`src/rtl/fetch_queue.sv`:
```
// Fetch queue between IF and ID: circular FIFO of {pc, inst} with flush and occupancy count.
// Optional same-cycle empty-queue forwarding enabled by defining FETCH_QUEUE_BYPASS_EN.
module fetch_queue #(
    parameter int unsigned DEPTH = 4
) (
    input  logic                     clk,
    input  logic                     rst,
    input  logic                     push_valid,
    input  logic [31:0]              push_pc,
    input  logic [31:0]              push_inst,
    output logic                     push_ready,
    output logic                     pop_valid,
    output logic [31:0]              pop_pc,
    output logic [31:0]              pop_inst,
    input  logic                     pop_ready,
    input  logic                     flush,
    output logic [$clog2(DEPTH):0]   count
);

    localparam int unsigned PTR_W = $clog2(DEPTH);
    localparam int unsigned CNT_W = PTR_W + 1;
    localparam logic [CNT_W-1:0] FULL_CNT = CNT_W'(DEPTH);

    logic [PTR_W-1:0] wr_ptr_q, wr_ptr_d;
    logic [PTR_W-1:0] rd_ptr_q, rd_ptr_d;
    logic [CNT_W-1:0] count_q, count_d;

    logic [31:0] pc_mem   [DEPTH];
    logic [31:0] inst_mem [DEPTH];

    logic stored_valid_c;
    logic bypass_c;
    logic push_fire_c;
    logic pop_fire_c;

    assign stored_valid_c = (count_q != '0) && !flush;

`ifdef FETCH_QUEUE_BYPASS_EN
    // Empty queue with a consumer ready: hand the fetched word straight through, never stored.
    assign bypass_c = (count_q == '0) && push_valid && pop_ready && !flush;
`else
    assign bypass_c = 1'b0;
`endif

    assign push_ready  = (count_q != FULL_CNT) && !flush;
    assign pop_valid   = stored_valid_c || bypass_c;
    assign push_fire_c = push_valid && push_ready && !bypass_c;
    assign pop_fire_c  = stored_valid_c && pop_ready;
    assign count       = count_q;

    // Head entry to ID; zero (NOP) whenever nothing is valid.
    always_comb begin
        pop_pc   = '0;
        pop_inst = '0;
`ifdef FETCH_QUEUE_BYPASS_EN
        if (bypass_c) begin
            pop_pc   = push_pc;
            pop_inst = push_inst;
        end else if (stored_valid_c) begin
            pop_pc   = pc_mem[rd_ptr_q];
            pop_inst = inst_mem[rd_ptr_q];
        end
`else
        if (stored_valid_c) begin
            pop_pc   = pc_mem[rd_ptr_q];
            pop_inst = inst_mem[rd_ptr_q];
        end
`endif
    end

    // Pointer and occupancy update; flush wins over any handshake in the same cycle.
    always_comb begin
        wr_ptr_d = wr_ptr_q;
        rd_ptr_d = rd_ptr_q;
        count_d  = count_q;
        if (flush) begin
            wr_ptr_d = '0;
            rd_ptr_d = '0;
            count_d  = '0;
        end else begin
            if (push_fire_c) begin
                wr_ptr_d = wr_ptr_q + PTR_W'(1);
            end
            if (pop_fire_c) begin
                rd_ptr_d = rd_ptr_q + PTR_W'(1);
            end
            case ({push_fire_c, pop_fire_c})
                2'b10:   count_d = count_q + CNT_W'(1);
                2'b01:   count_d = count_q - CNT_W'(1);
                default: count_d = count_q;
            endcase
        end
    end

    always_ff @(posedge clk or posedge rst) begin
        if (rst) begin
            wr_ptr_q <= '0;
            rd_ptr_q <= '0;
            count_q  <= '0;
        end else begin
            wr_ptr_q <= wr_ptr_d;
            rd_ptr_q <= rd_ptr_d;
            count_q  <= count_d;
        end
    end

    // Storage is not reset; occupancy alone decides what is valid.
    always_ff @(posedge clk) begin
        if (push_fire_c) begin
            pc_mem[wr_ptr_q]   <= push_pc;
            inst_mem[wr_ptr_q] <= push_inst;
        end
    end

endmodule

```
`config.mk`:
```
export PLATFORM = ihp-sg13g2
export DESIGN_NAME = fetch_queue
export DESIGN_NICKNAME = d
export VERILOG_FILES = /design/src/rtl/fetch_queue.sv
export SDC_FILE = /design/constraint.sdc
export NUM_CORES = 1
export LEC_CHECK = 0
export BUFFER_PORTS_ARGS = -buffer_cell sg13g2_buf_2
export CAP_MARGIN = 40
export CORE_AREA = 18 18 177 338
export CTS_BUF_LIST = sg13g2_buf_8
export CTS_CLUSTER_SIZE = 6
export DETAILED_ROUTE_END_ITERATION = 7
export DIE_AREA = 0 0 195 356
export GPL_TIMING_DRIVEN = 1
export HOLD_SLACK_MARGIN = 0.03
export PLACE_DENSITY = 0.65
export SLEW_MARGIN = 15
export SYNTH_ARGS = -nofsm -noshare
export SYNTH_HDL_FRONTEND = slang
export SYNTH_SLANG_ARGS = --single-unit
```
`constraint.sdc`:
```
create_clock -name clk -period 2.1 [get_ports clk]
set_clock_uncertainty 0.05 [all_clocks]
set_input_delay 0.63 -clock clk [delete_from_list [all_inputs] [get_ports clk]]
set_output_delay 0.63 -clock clk [all_outputs]
set_load 0.01 [all_outputs]
```
==> summary.md, run 1 <==
| Metric | Value |
|---|---|
| Top-count cell post-synth | `dfrbpq_1` |
| Final hold slack | `266 ps` |
| Wirelength per Cell | `just under 30 um` |
| Synth unique cells | `29` |
| Crit path max fanout | `7` |
| Synth top cells by count | `dfrbpq_1, mux2_1, and2_1, mux4_1, buf_16` |
| Vias in the first global route | `~8000` |
| Htree depth | `3` |
| Setup crit end kind | `primary output` |
| Max-fanout violation count | `0` |
| Routed Antenna Nets | `0` |
| Worst-path clk slew | `30 ps` |
| Setup WS post-layout | `approximately 90 ps` |
| Worst IR drop on VDD | `0.00630 V` |
| Area of the mapped netlist | `between 0.02 and 0.025 mm^2` |
| P per Cell Area | `about 530 mW/mm^2` |
| Iter 0 DRT Violations | `around 230` |
| Cell Area, Placed | `roughly 0.025 mm^2` |
| Die Height | `356 um` |
| Post-synthesis instance total | `approximately 750` |
| Starting density of the core | `0.446` |
| Max Clk Rate | `between 400 and 500 MHz` |
| WP data arrival | `~1300 ps` |
| Gr usage total | `0.0710` |
| First-pass GRT wire length | `56500 um` |
| Placed cell count | `between 1000 and 1500` |
| Metal2 wire length | `approximately 19000 um` |
| Post-route DRC | `0` |
| Register bit total from synthesis | `around 260` |
| Hold path start | `pc_mem[2][30]` |
| Reg-to-Reg End | `inst_mem[3][21]` |
| Synth Area per Inst | `29.8 um^2` |
| Die W | `between 150 and 200 um` |
| CTS max path bufs | `3` |
| Hold depth | `1` |
| First-pass DRT Iterations | `4` |
| R2r setup slk | `510 ps` |
| CTS tree | `built` |
| Routed Wire Length | `around 36000 um` |
| Total gr overflow | `0` |
| Total power draw | `roughly 14 mW` |
| Routability cong. | `a little under 0.5` |
| R2R depth | `7` |
| Largest area contributor in the netlist | `dfrbpq_1` |
| Metal3 wire len | `17300 um` |
| MaxCap Viol Count | `0` |
| Tcrit/Tclk final | `0.958` |
| Unrepaired setup endpoints after global routing | `true` |
| Synth top area share | `0.574` |
| CTS buffer count | `53` |
| Hpwl dp | `roughly 28000 um` |
| Layout net count | `roughly 1300` |
| Ranking of synthesized cells by area | `dfrbpq_1, mux2_1, mux4_1` |
| CP required | `between 1000 and 1500 ps` |
| Top FF cell, synth | `dfrbpq_1` |
| Post-layout util | `0.526` |
| Share of cells above drive strength 1 | `0.198` |
| WL Metal4 | `49 um` |
| Core area | `about 0.050 mm^2` |
| IO Count | `about 140` |
| Final Max Tran Viols | `0` |
| Hold_buf cts | `0` |
| Yosys warning total | `1` |
| Hold Path Class | `register to register` |
| Largest net degree at the start of global routing | `9` |
| Outcome | `finished, final reports clean` |
| Initial antenna violation count | `0` |
| Post-route cell area | `between 0.02 and 0.03 mm^2` |
| Fin Setup TNS | `0 ps` |
| Pre-CTS setup slack | `around 85 ps` |
| Worst r2r src | `count[0]` |
| Setup-failing EPs final | `0` |
| Finished Layout Cells | `around 1200` |
| Slew HR | `0.890` |
| Num tapcells | `0` |
| Critical Path Sink | `pop_inst[17]` |
| CP Class | `primary input to primary output` |
| Crit path time final | `around 2000 ps` |
| Via Count | `6799` |
| Root buffer cell | `buf_8` |
| Floorplan row count | `between 80 and 90` |
| Final Hold Fails | `0` |
| Worst Tran Pin Value | `276 ps` |
| Number of diodes | `0` |
| Clk sinks | `roughly 260` |
| Register area share after synthesis | `0.574` |
| Synth-to-Final Area Change | `17.8%` |
| Later-pin clock latency in the skew report | `~300 ps` |
| Static Leak | `~1700 nW` |
| DIE AREA | `about 0.069 mm^2` |
| CP startpoint | `flush` |
| Type of origin of the critical path | `primary input` |
| Via density per instance | `approximately 5.5` |
| IO buf count | `approximately 140` |
routing by layer:
layer,global-route usage,part of all wire
Metal2,0.170,0.52
Metal3,0.119,0.48
Metal4,0,0.0013
Metal5,0,0
logic make-up after synthesis:
group | synth area share
flops | 0.574
other cells | 0.000323
buf+inv | 0.0643
compound gates | 0.00396
xor+xnor | 0.00129
mux | 0.317
simple gates | 0.0387
sequential cells by signal (all words and copies together), names as in the netlist:
name	cells
inst_mem	128
wr_ptr_q	2
count	3
rd_ptr_q	2
pc_mem	128
worst max-delay path, cell delays in order:
cell,delay [ps]
buf_2,60
nor2_1,150
buf_8,140
buf_1,140
and2_1,120
buf_2,80
cell usage in the layout (no fill, tap or decap), types with 5 or more instances in the layout:
cell type	synthesis	final
dfrbpq_1	263	262
buf_8	10	69
and2_1	65	65
nor2_1	8	8
tiehi	1	256
mux2_1	254	254
inv_1	5	6
buf_4	8	5
nor2b_1	5	5
mux4_1	64	64
buf_2	10	162
buf_1	9	51
worst min path at each step:
stage                 endpoint
6_report         pc_mem[2][30]
5_1_grt          pc_mem[1][27]
4_1_cts           pc_mem[2][7]
3_5_place_dp      pc_mem[0][0]
3_3_place_gp   inst_mem[2][18]
2_1_floorplan   inst_mem[2][0]
power breakdown:
part           switching (mW)  internal (mW)  total [mW]
Combinational           0.517           1.11        1.63
Clock                    1.33           1.99        3.33
Sequential              0.441           8.57        9.01
area by class of cell:
class	instances	area [um^2]
Sequential cell	263	12900
Clock buffer	57	1340
Tie cell	256	1860
Fill cell	2657	23900
Timing Repair Buffer	230	2200
Clock inverter	1	5.44
Inverter	5	27.2
Multi-Input combinational cell	427	8120
what timing repair did:
action                                  4_1_cts  5_1_grt
setup buffers                                 0        2
gates resized for setup                       1        7
endpoints found under the setup margin       17       39
hold endpoints to repair                      0        0
No activity file was read; power rests on OpenSTA's default activity.
==> run 2, diff against run 1 <==
--- a/config.mk
+++ b/config.mk
@@ -14,7 +14,7 @@
 export DIE_AREA = 0 0 195 356
 export GPL_TIMING_DRIVEN = 1
 export HOLD_SLACK_MARGIN = 0.03
-export PLACE_DENSITY = 0.65
+export PLACE_DENSITY = 0.75
 export SLEW_MARGIN = 15
 export SYNTH_ARGS = -nofsm -noshare
 export SYNTH_HDL_FRONTEND = slang
==> run 2 against run 1 <==
- clock-buffer cell count did not move
- combinational power is essentially flat
- non-clock buffer count fell by 4
- highest routed layer unchanged
- total power grew 0.12%
- largest power group unchanged
==> summary.md, run 2 (synthesized netlist as in run 1, its figures left out) <==
| Metric | Value |
|---|---|
| Outcome | `finished, final reports clean` |
| Later-pin clock latency in the skew report | `approximately 290 ps` |
| Floorplan row count | `84` |
| Slew HR | `0.888` |
| Reg-to-Reg End | `pc_mem[3][13]` |
| Worst path cell trace | `buf_2 -> nor2_1 -> buf_8 -> buf_8 -> buf_2 -> and2_1 -> buf_2` |
| Placed cell count | `1177` |
| Clk sinks | `between 200 and 300` |
| Multi-input logic area | `~0.0081 mm^2` |
| Setup crit end kind | `primary output` |
| Unrepaired setup endpoints after global routing | `false` |
| IO buf count | `about 140` |
| Root buffer cell | `buf_8` |
| Hold_buf cts | `0` |
| Pre-CTS setup slack | `57.1 ps` |
| Layout net count | `about 1300` |
| Finished Layout Cells | `1235` |
| First-pass DRT Iterations | `4` |
| Share of cells above drive strength 1 | `0.198` |
| Gr usage total | `0.0709` |
| Most frequent cell on the critical path | `buf_2` |
| Post-CTS Setup Bufs | `0` |
| R2r setup slk | `around 510 ps` |
| Via Count | `6913` |
| Slowest cell on crit path | `buf_8` |
| Largest net degree at the start of global routing | `9` |
| Via density per instance | `between 5 and 6` |
| Filler instances | `~2600` |
| Hold Path Class | `register to register` |
| Setup-failing EPs final | `0` |
| Hold depth | `1` |
| WP data arrival | `1340 ps` |
| DIE AREA | `0.0694 mm^2` |
| R2R depth | `6` |
| Die W | `just under 200 um` |
| Worst Tran Pin Value | `about 280 ps` |
| Routed Wire Length | `about 37000 um` |
| Die Height | `between 300 and 400 um` |
| CP Class | `primary input to primary output` |
| CTS max path bufs | `3` |
| Commonest cells after routing, fill and taps aside | `dfrbpq_1, tiehi, mux2_1, buf_2, buf_8` |
| Total gr overflow | `0` |
| Iter 0 DRT Violations | `roughly 200` |
| Type of origin of the critical path | `primary input` |
| Total power draw | `14.0 mW` |
| Worst-path clk slew | `around 30 ps` |
| Initial antenna violation count | `0` |
| CP required | `between 1000 and 1500 ps` |
| Wirelength per Cell | `29.6 um` |
| Worst IR drop on VDD | `~0.011 V` |
| Static Leak | `approximately 1700 nW` |
| Final Max Tran Viols | `0` |
| Synth-to-Final Area Change | `17.8%` |
| MaxCap Viol Count | `0` |
| Commonest non-fill, non-tap cell in the layout | `dfrbpq_1` |
| Htree depth | `3` |
| Post_cts resized | `1` |
| Post-route DRC | `0` |
| Num tapcells | `0` |
| P per Cell Area | `approximately 530 mW/mm^2` |
| Hold path start | `pc_mem[1][27]` |
| Crit path max fanout | `8` |
| Routability cong. | `about 0.51` |
| Hpwl dp | `27900 um` |
| Setup WS post-layout | `between 80 and 90 ps` |
| First-pass GRT wire length | `between 50000 and 60000 um` |
| Vias in the first global route | `between 8000 and 9000` |
| Fin Setup TNS | `0 ps` |
| Starting density of the core | `0.446` |
| Tcrit/Tclk final | `0.961` |
| Crit path time final | `2020 ps` |
| Routed Antenna Nets | `0` |
| Register area | `between 0.01 and 0.015 mm^2` |
| Crit path largest cell delay | `130 ps` |
| CTS buffer count | `between 50 and 60` |
| CTS tree | `built` |
| Final Hold Fails | `0` |
| Max-fanout violation count | `0` |
| Max Clk Rate | `slightly below 500 MHz` |
| Core area | `~0.05 mm^2` |
| Worst r2r src | `count[0]` |
| IO Count | `138` |
| Number of diodes | `0` |
| Worst hold endpoint | `pc_mem[1][27]` |
-- run 2: cell count changes in the layout (fill, tap and decap cells not counted), sizes merged --
cell / previous run / this run
buf: 287 / 283
-- run 2: critical path, delay by kind of cell --
kind | cells | cell delay, ps
buffers and inverters | 5 | 480
and+or+nand+nor | 2 | 220
-- run 2: through the flow --
| stage | hold slack [ps] | utilization | instance area, um^2 |
|---|---|---|---|
| finish | 265 | 0.526 | 26400 |
| global route | 277 | 0.526 | 26400 |
| CTS | 269 | 0.525 | 26400 |
| detailed placement | 259 | 0.498 | 25000 |
| global placement | 258 | 0.498 | 25000 |
| floorplan | 249 | - | 24300 |
-- run 2: final cells by class --
cell class,instances,share of cell area
Inverter,5,0.00103
Clock buffer,57,0.0509
Tie cell,256,0.0703
Sequential cell,263,0.487
Multi-Input combinational cell,427,0.307
Timing Repair Buffer,226,0.0829
Clock inverter,1,0.000206
-- run 2: worst max path at each step --
stage | from | endpoint | slack, ps | depth (start not counted)
floorplan | flush | pop_inst[10] | 250 | 5
global placement | flush | pop_inst[24] | 110 | 7
CTS | rd_ptr_q[1] | pop_pc[17] | 20 | 4
global route | rd_ptr_q[0] | pop_pc[8] | 3 | 5
detailed placement | flush | pop_pc[14] | 60 | 6
finish | flush | pop_inst[24] | 80 | 7
-- run 2: power by group --
| part | internal [mW] | total (mW) | switching (mW) |
|---|---|---|---|
| Combinational | 1.11 | 1.66 | 0.543 |
| Sequential | 8.57 | 9.02 | 0.453 |
| Clock | 1.99 | 3.30 | 1.31 |
| Total | 11.7 | 14.0 | 2.31 |
-- run 2: routing by layer --
layer	global-route usage	vias to the layer above	routed length [um]
Metal4	0	0	89
Metal5	0	-	0
Metal2	0.165	3136	18700
Metal3	0.123	31	17800
Metal1	-	3746	-
==> run 3, diff against run 2 <==
--- a/config.mk
+++ b/config.mk
@@ -14,6 +14,7 @@
 export DIE_AREA = 0 0 195 356
 export GPL_TIMING_DRIVEN = 1
 export HOLD_SLACK_MARGIN = 0.03
+export MAX_ROUTING_LAYER = Metal4
 export PLACE_DENSITY = 0.75
 export SLEW_MARGIN = 15
 export SYNTH_ARGS = -nofsm -noshare
==> run 3 against run 2 <==
- clock power is essentially flat
- routed wire length is essentially flat
- global-route usage grew 2.8 points
- sequential share of layout area unchanged
- sequential power about the same
- critical path depth did not move
- non-clock buffer count is the same
- worst hold slack about the same
- first-iteration DRC count is 5.9% lower
- critical path type unchanged
- largest cell class unchanged
==> summary.md, run 3 (synthesized netlist as in run 1, its figures left out) <==
| Metric | Value |
|---|---|
| Setup crit end kind | `primary output` |
| Crit path largest cell delay | `130 ps` |
| Worst-path clk slew | `30 ps` |
| Final hold slack | `between 200 and 300 ps` |
| Routed Antenna Nets | `0` |
| Post-route DRC | `0` |
| Crit path time final | `approximately 2000 ps` |
| Routability cong. | `around 0.64` |
| Htree depth | `3` |
| Static Leak | `1680 nW` |
| CP required | `~1400 ps` |
| MaxCap Viol Count | `0` |
| Largest net degree at the start of global routing | `9` |
| CP Class | `primary input to primary output` |
| Share of cells above drive strength 1 | `0.198` |
| Worst Tran Pin Value | `281 ps` |
| Number of diodes | `0` |
| Worst r2r src | `count[0]` |
| Clk sinks | `263` |
| Via Count | `a little under 7000` |
| Final Max Tran Viols | `0` |
| Crit path max fanout | `8` |
| Fin Setup TNS | `0 ps` |
| Pre-CTS setup slack | `about 57 ps` |
| Initial antenna violation count | `0` |
| Floorplan row count | `between 80 and 90` |
| Hold_buf cts | `0` |
| Outcome | `finished, final reports clean` |
| Via density per instance | `~5.6` |
| Unrepaired setup endpoints after global routing | `false` |
| Starting density of the core | `0.446` |
| Slowest cell on crit path | `buf_8` |
| Hold depth | `1` |
| CTS buffer count | `53` |
| Tcrit/Tclk final | `0.963` |
| P per Cell Area | `529 mW/mm^2` |
| Wirelength per Cell | `about 30 um` |
| Synth-to-Final Area Change | `17.8%` |
| R2R depth | `6` |
| Hold Path Class | `register to register` |
| Num tapcells | `0` |
| Layout net count | `approximately 1300` |
| Max Clk Rate | `494 MHz` |
| Die Height | `around 360 um` |
| Type of origin of the critical path | `primary input` |
| Post-route cell area | `between 0.02 and 0.03 mm^2` |
| Commonest cells after routing, fill and taps aside | `dfrbpq_1, tiehi, mux2_1, buf_2, buf_8` |
| Core area | `just over 0.05 mm^2` |
| DIE AREA | `roughly 0.069 mm^2` |
| Iter 0 DRT Violations | `roughly 190` |
| Filler instances | `around 2600` |
| Worst IR drop on VDD | `around 0.011 V` |
| Cell Area, Placed | `0.0250 mm^2` |
| Hold path start | `pc_mem[1][27]` |
| WP data arrival | `approximately 1300 ps` |
| Gr usage total | `0.0984` |
| IO Count | `approximately 140` |
| Routed Wire Length | `around 37000 um` |
| CTS max path bufs | `3` |
| Most frequent cell on the critical path | `buf_2` |
| First-pass GRT wire length | `about 57000 um` |
| IO buf count | `137` |
| Commonest non-fill, non-tap cell in the layout | `dfrbpq_1` |
| CP startpoint | `flush` |
| Setup-failing EPs final | `0` |
| Root buffer cell | `buf_8` |
| Die W | `between 150 and 200 um` |
| Slew HR | `0.888` |
| CTS tree | `built` |
| Total gr overflow | `0` |
| Max-fanout violation count | `0` |
| Final Hold Fails | `0` |
| Setup WS post-layout | `77.6 ps` |
| Later-pin clock latency in the skew report | `around 290 ps` |
| Worst path cell trace | `buf_2 -> nor2_1 -> buf_8 -> buf_8 -> buf_2 -> and2_1 -> buf_2` |
| First-pass DRT Iterations | `4` |
| Vias in the first global route | `8135` |
| Hpwl dp | `between 20000 and 30000 um` |
## run 3: cell counts in the layout (fill, tap and decap cells not counted)
No cell type changed its count.
## run 3: critical path: cells and delay by family
kind / cells / cell delay (ps)
buf+inv: 5 / 490
simple gates: 2 / 220
## run 3: path summary, 6_finish.rpt
kind / slack (ps) / to
max in group asynchronous: 1310 / rd_ptr_q[1]
min in group asynchronous: 670 / count[0]
min: 260 / pc_mem[1][27]
max: 80 / pop_inst[24]
max reg2reg: 500 / pc_mem[3][13]
min reg2reg: 260 / pc_mem[1][27]
## run 3: area by class of cell
type                    count  area [um^2]  share of cell area
flip-flops and latches    263        12900               0.487
repair buffers            226         2190              0.0829
multi-input cells         427         8120               0.307
clock buffers              57         1340              0.0509
inverters                   5         27.2             0.00103
tie cells                 256         1860              0.0703
clock inverters             1         5.44            0.000206
## run 3: metrics by stage
step	utilization	std cells	total power, mW
6_report	0.526	1235	14.0
5_1_grt	0.526	1235	14.5
4_1_cts	0.525	1235	14.0
3_5_place_dp	0.498	1177	10.7
3_3_place_gp	0.498	1177	10.6
2_1_floorplan	-	1008	10.2
## run 3: what timing repair did
| action | 4_1_cts | 5_1_grt |
|---|---|---|
| setup buffers | 0 | 0 |
| cloned | 0 | 0 |
| endpoints found under the hold margin | 0 | 0 |
| gates resized for setup | 1 | 7 |
| endpoints found under the setup margin | 1 | 19 |
## run 3: layer usage
layer	vias up	GRT usage	wire, um
Metal5	-	-	0
Metal4	0	0	78
Metal1	3743	-	-
Metal3	23	0.123	17700
Metal2	3128	0.166	18800
## run 3: power breakdown
group | switching [mW] | total (mW) | internal, mW
registers | 0.450 | 9.02 | 8.57
logic | 0.542 | 1.66 | 1.11
clock network | 1.32 | 3.31 | 1.99
total | 2.31 | 14.0 | 11.7
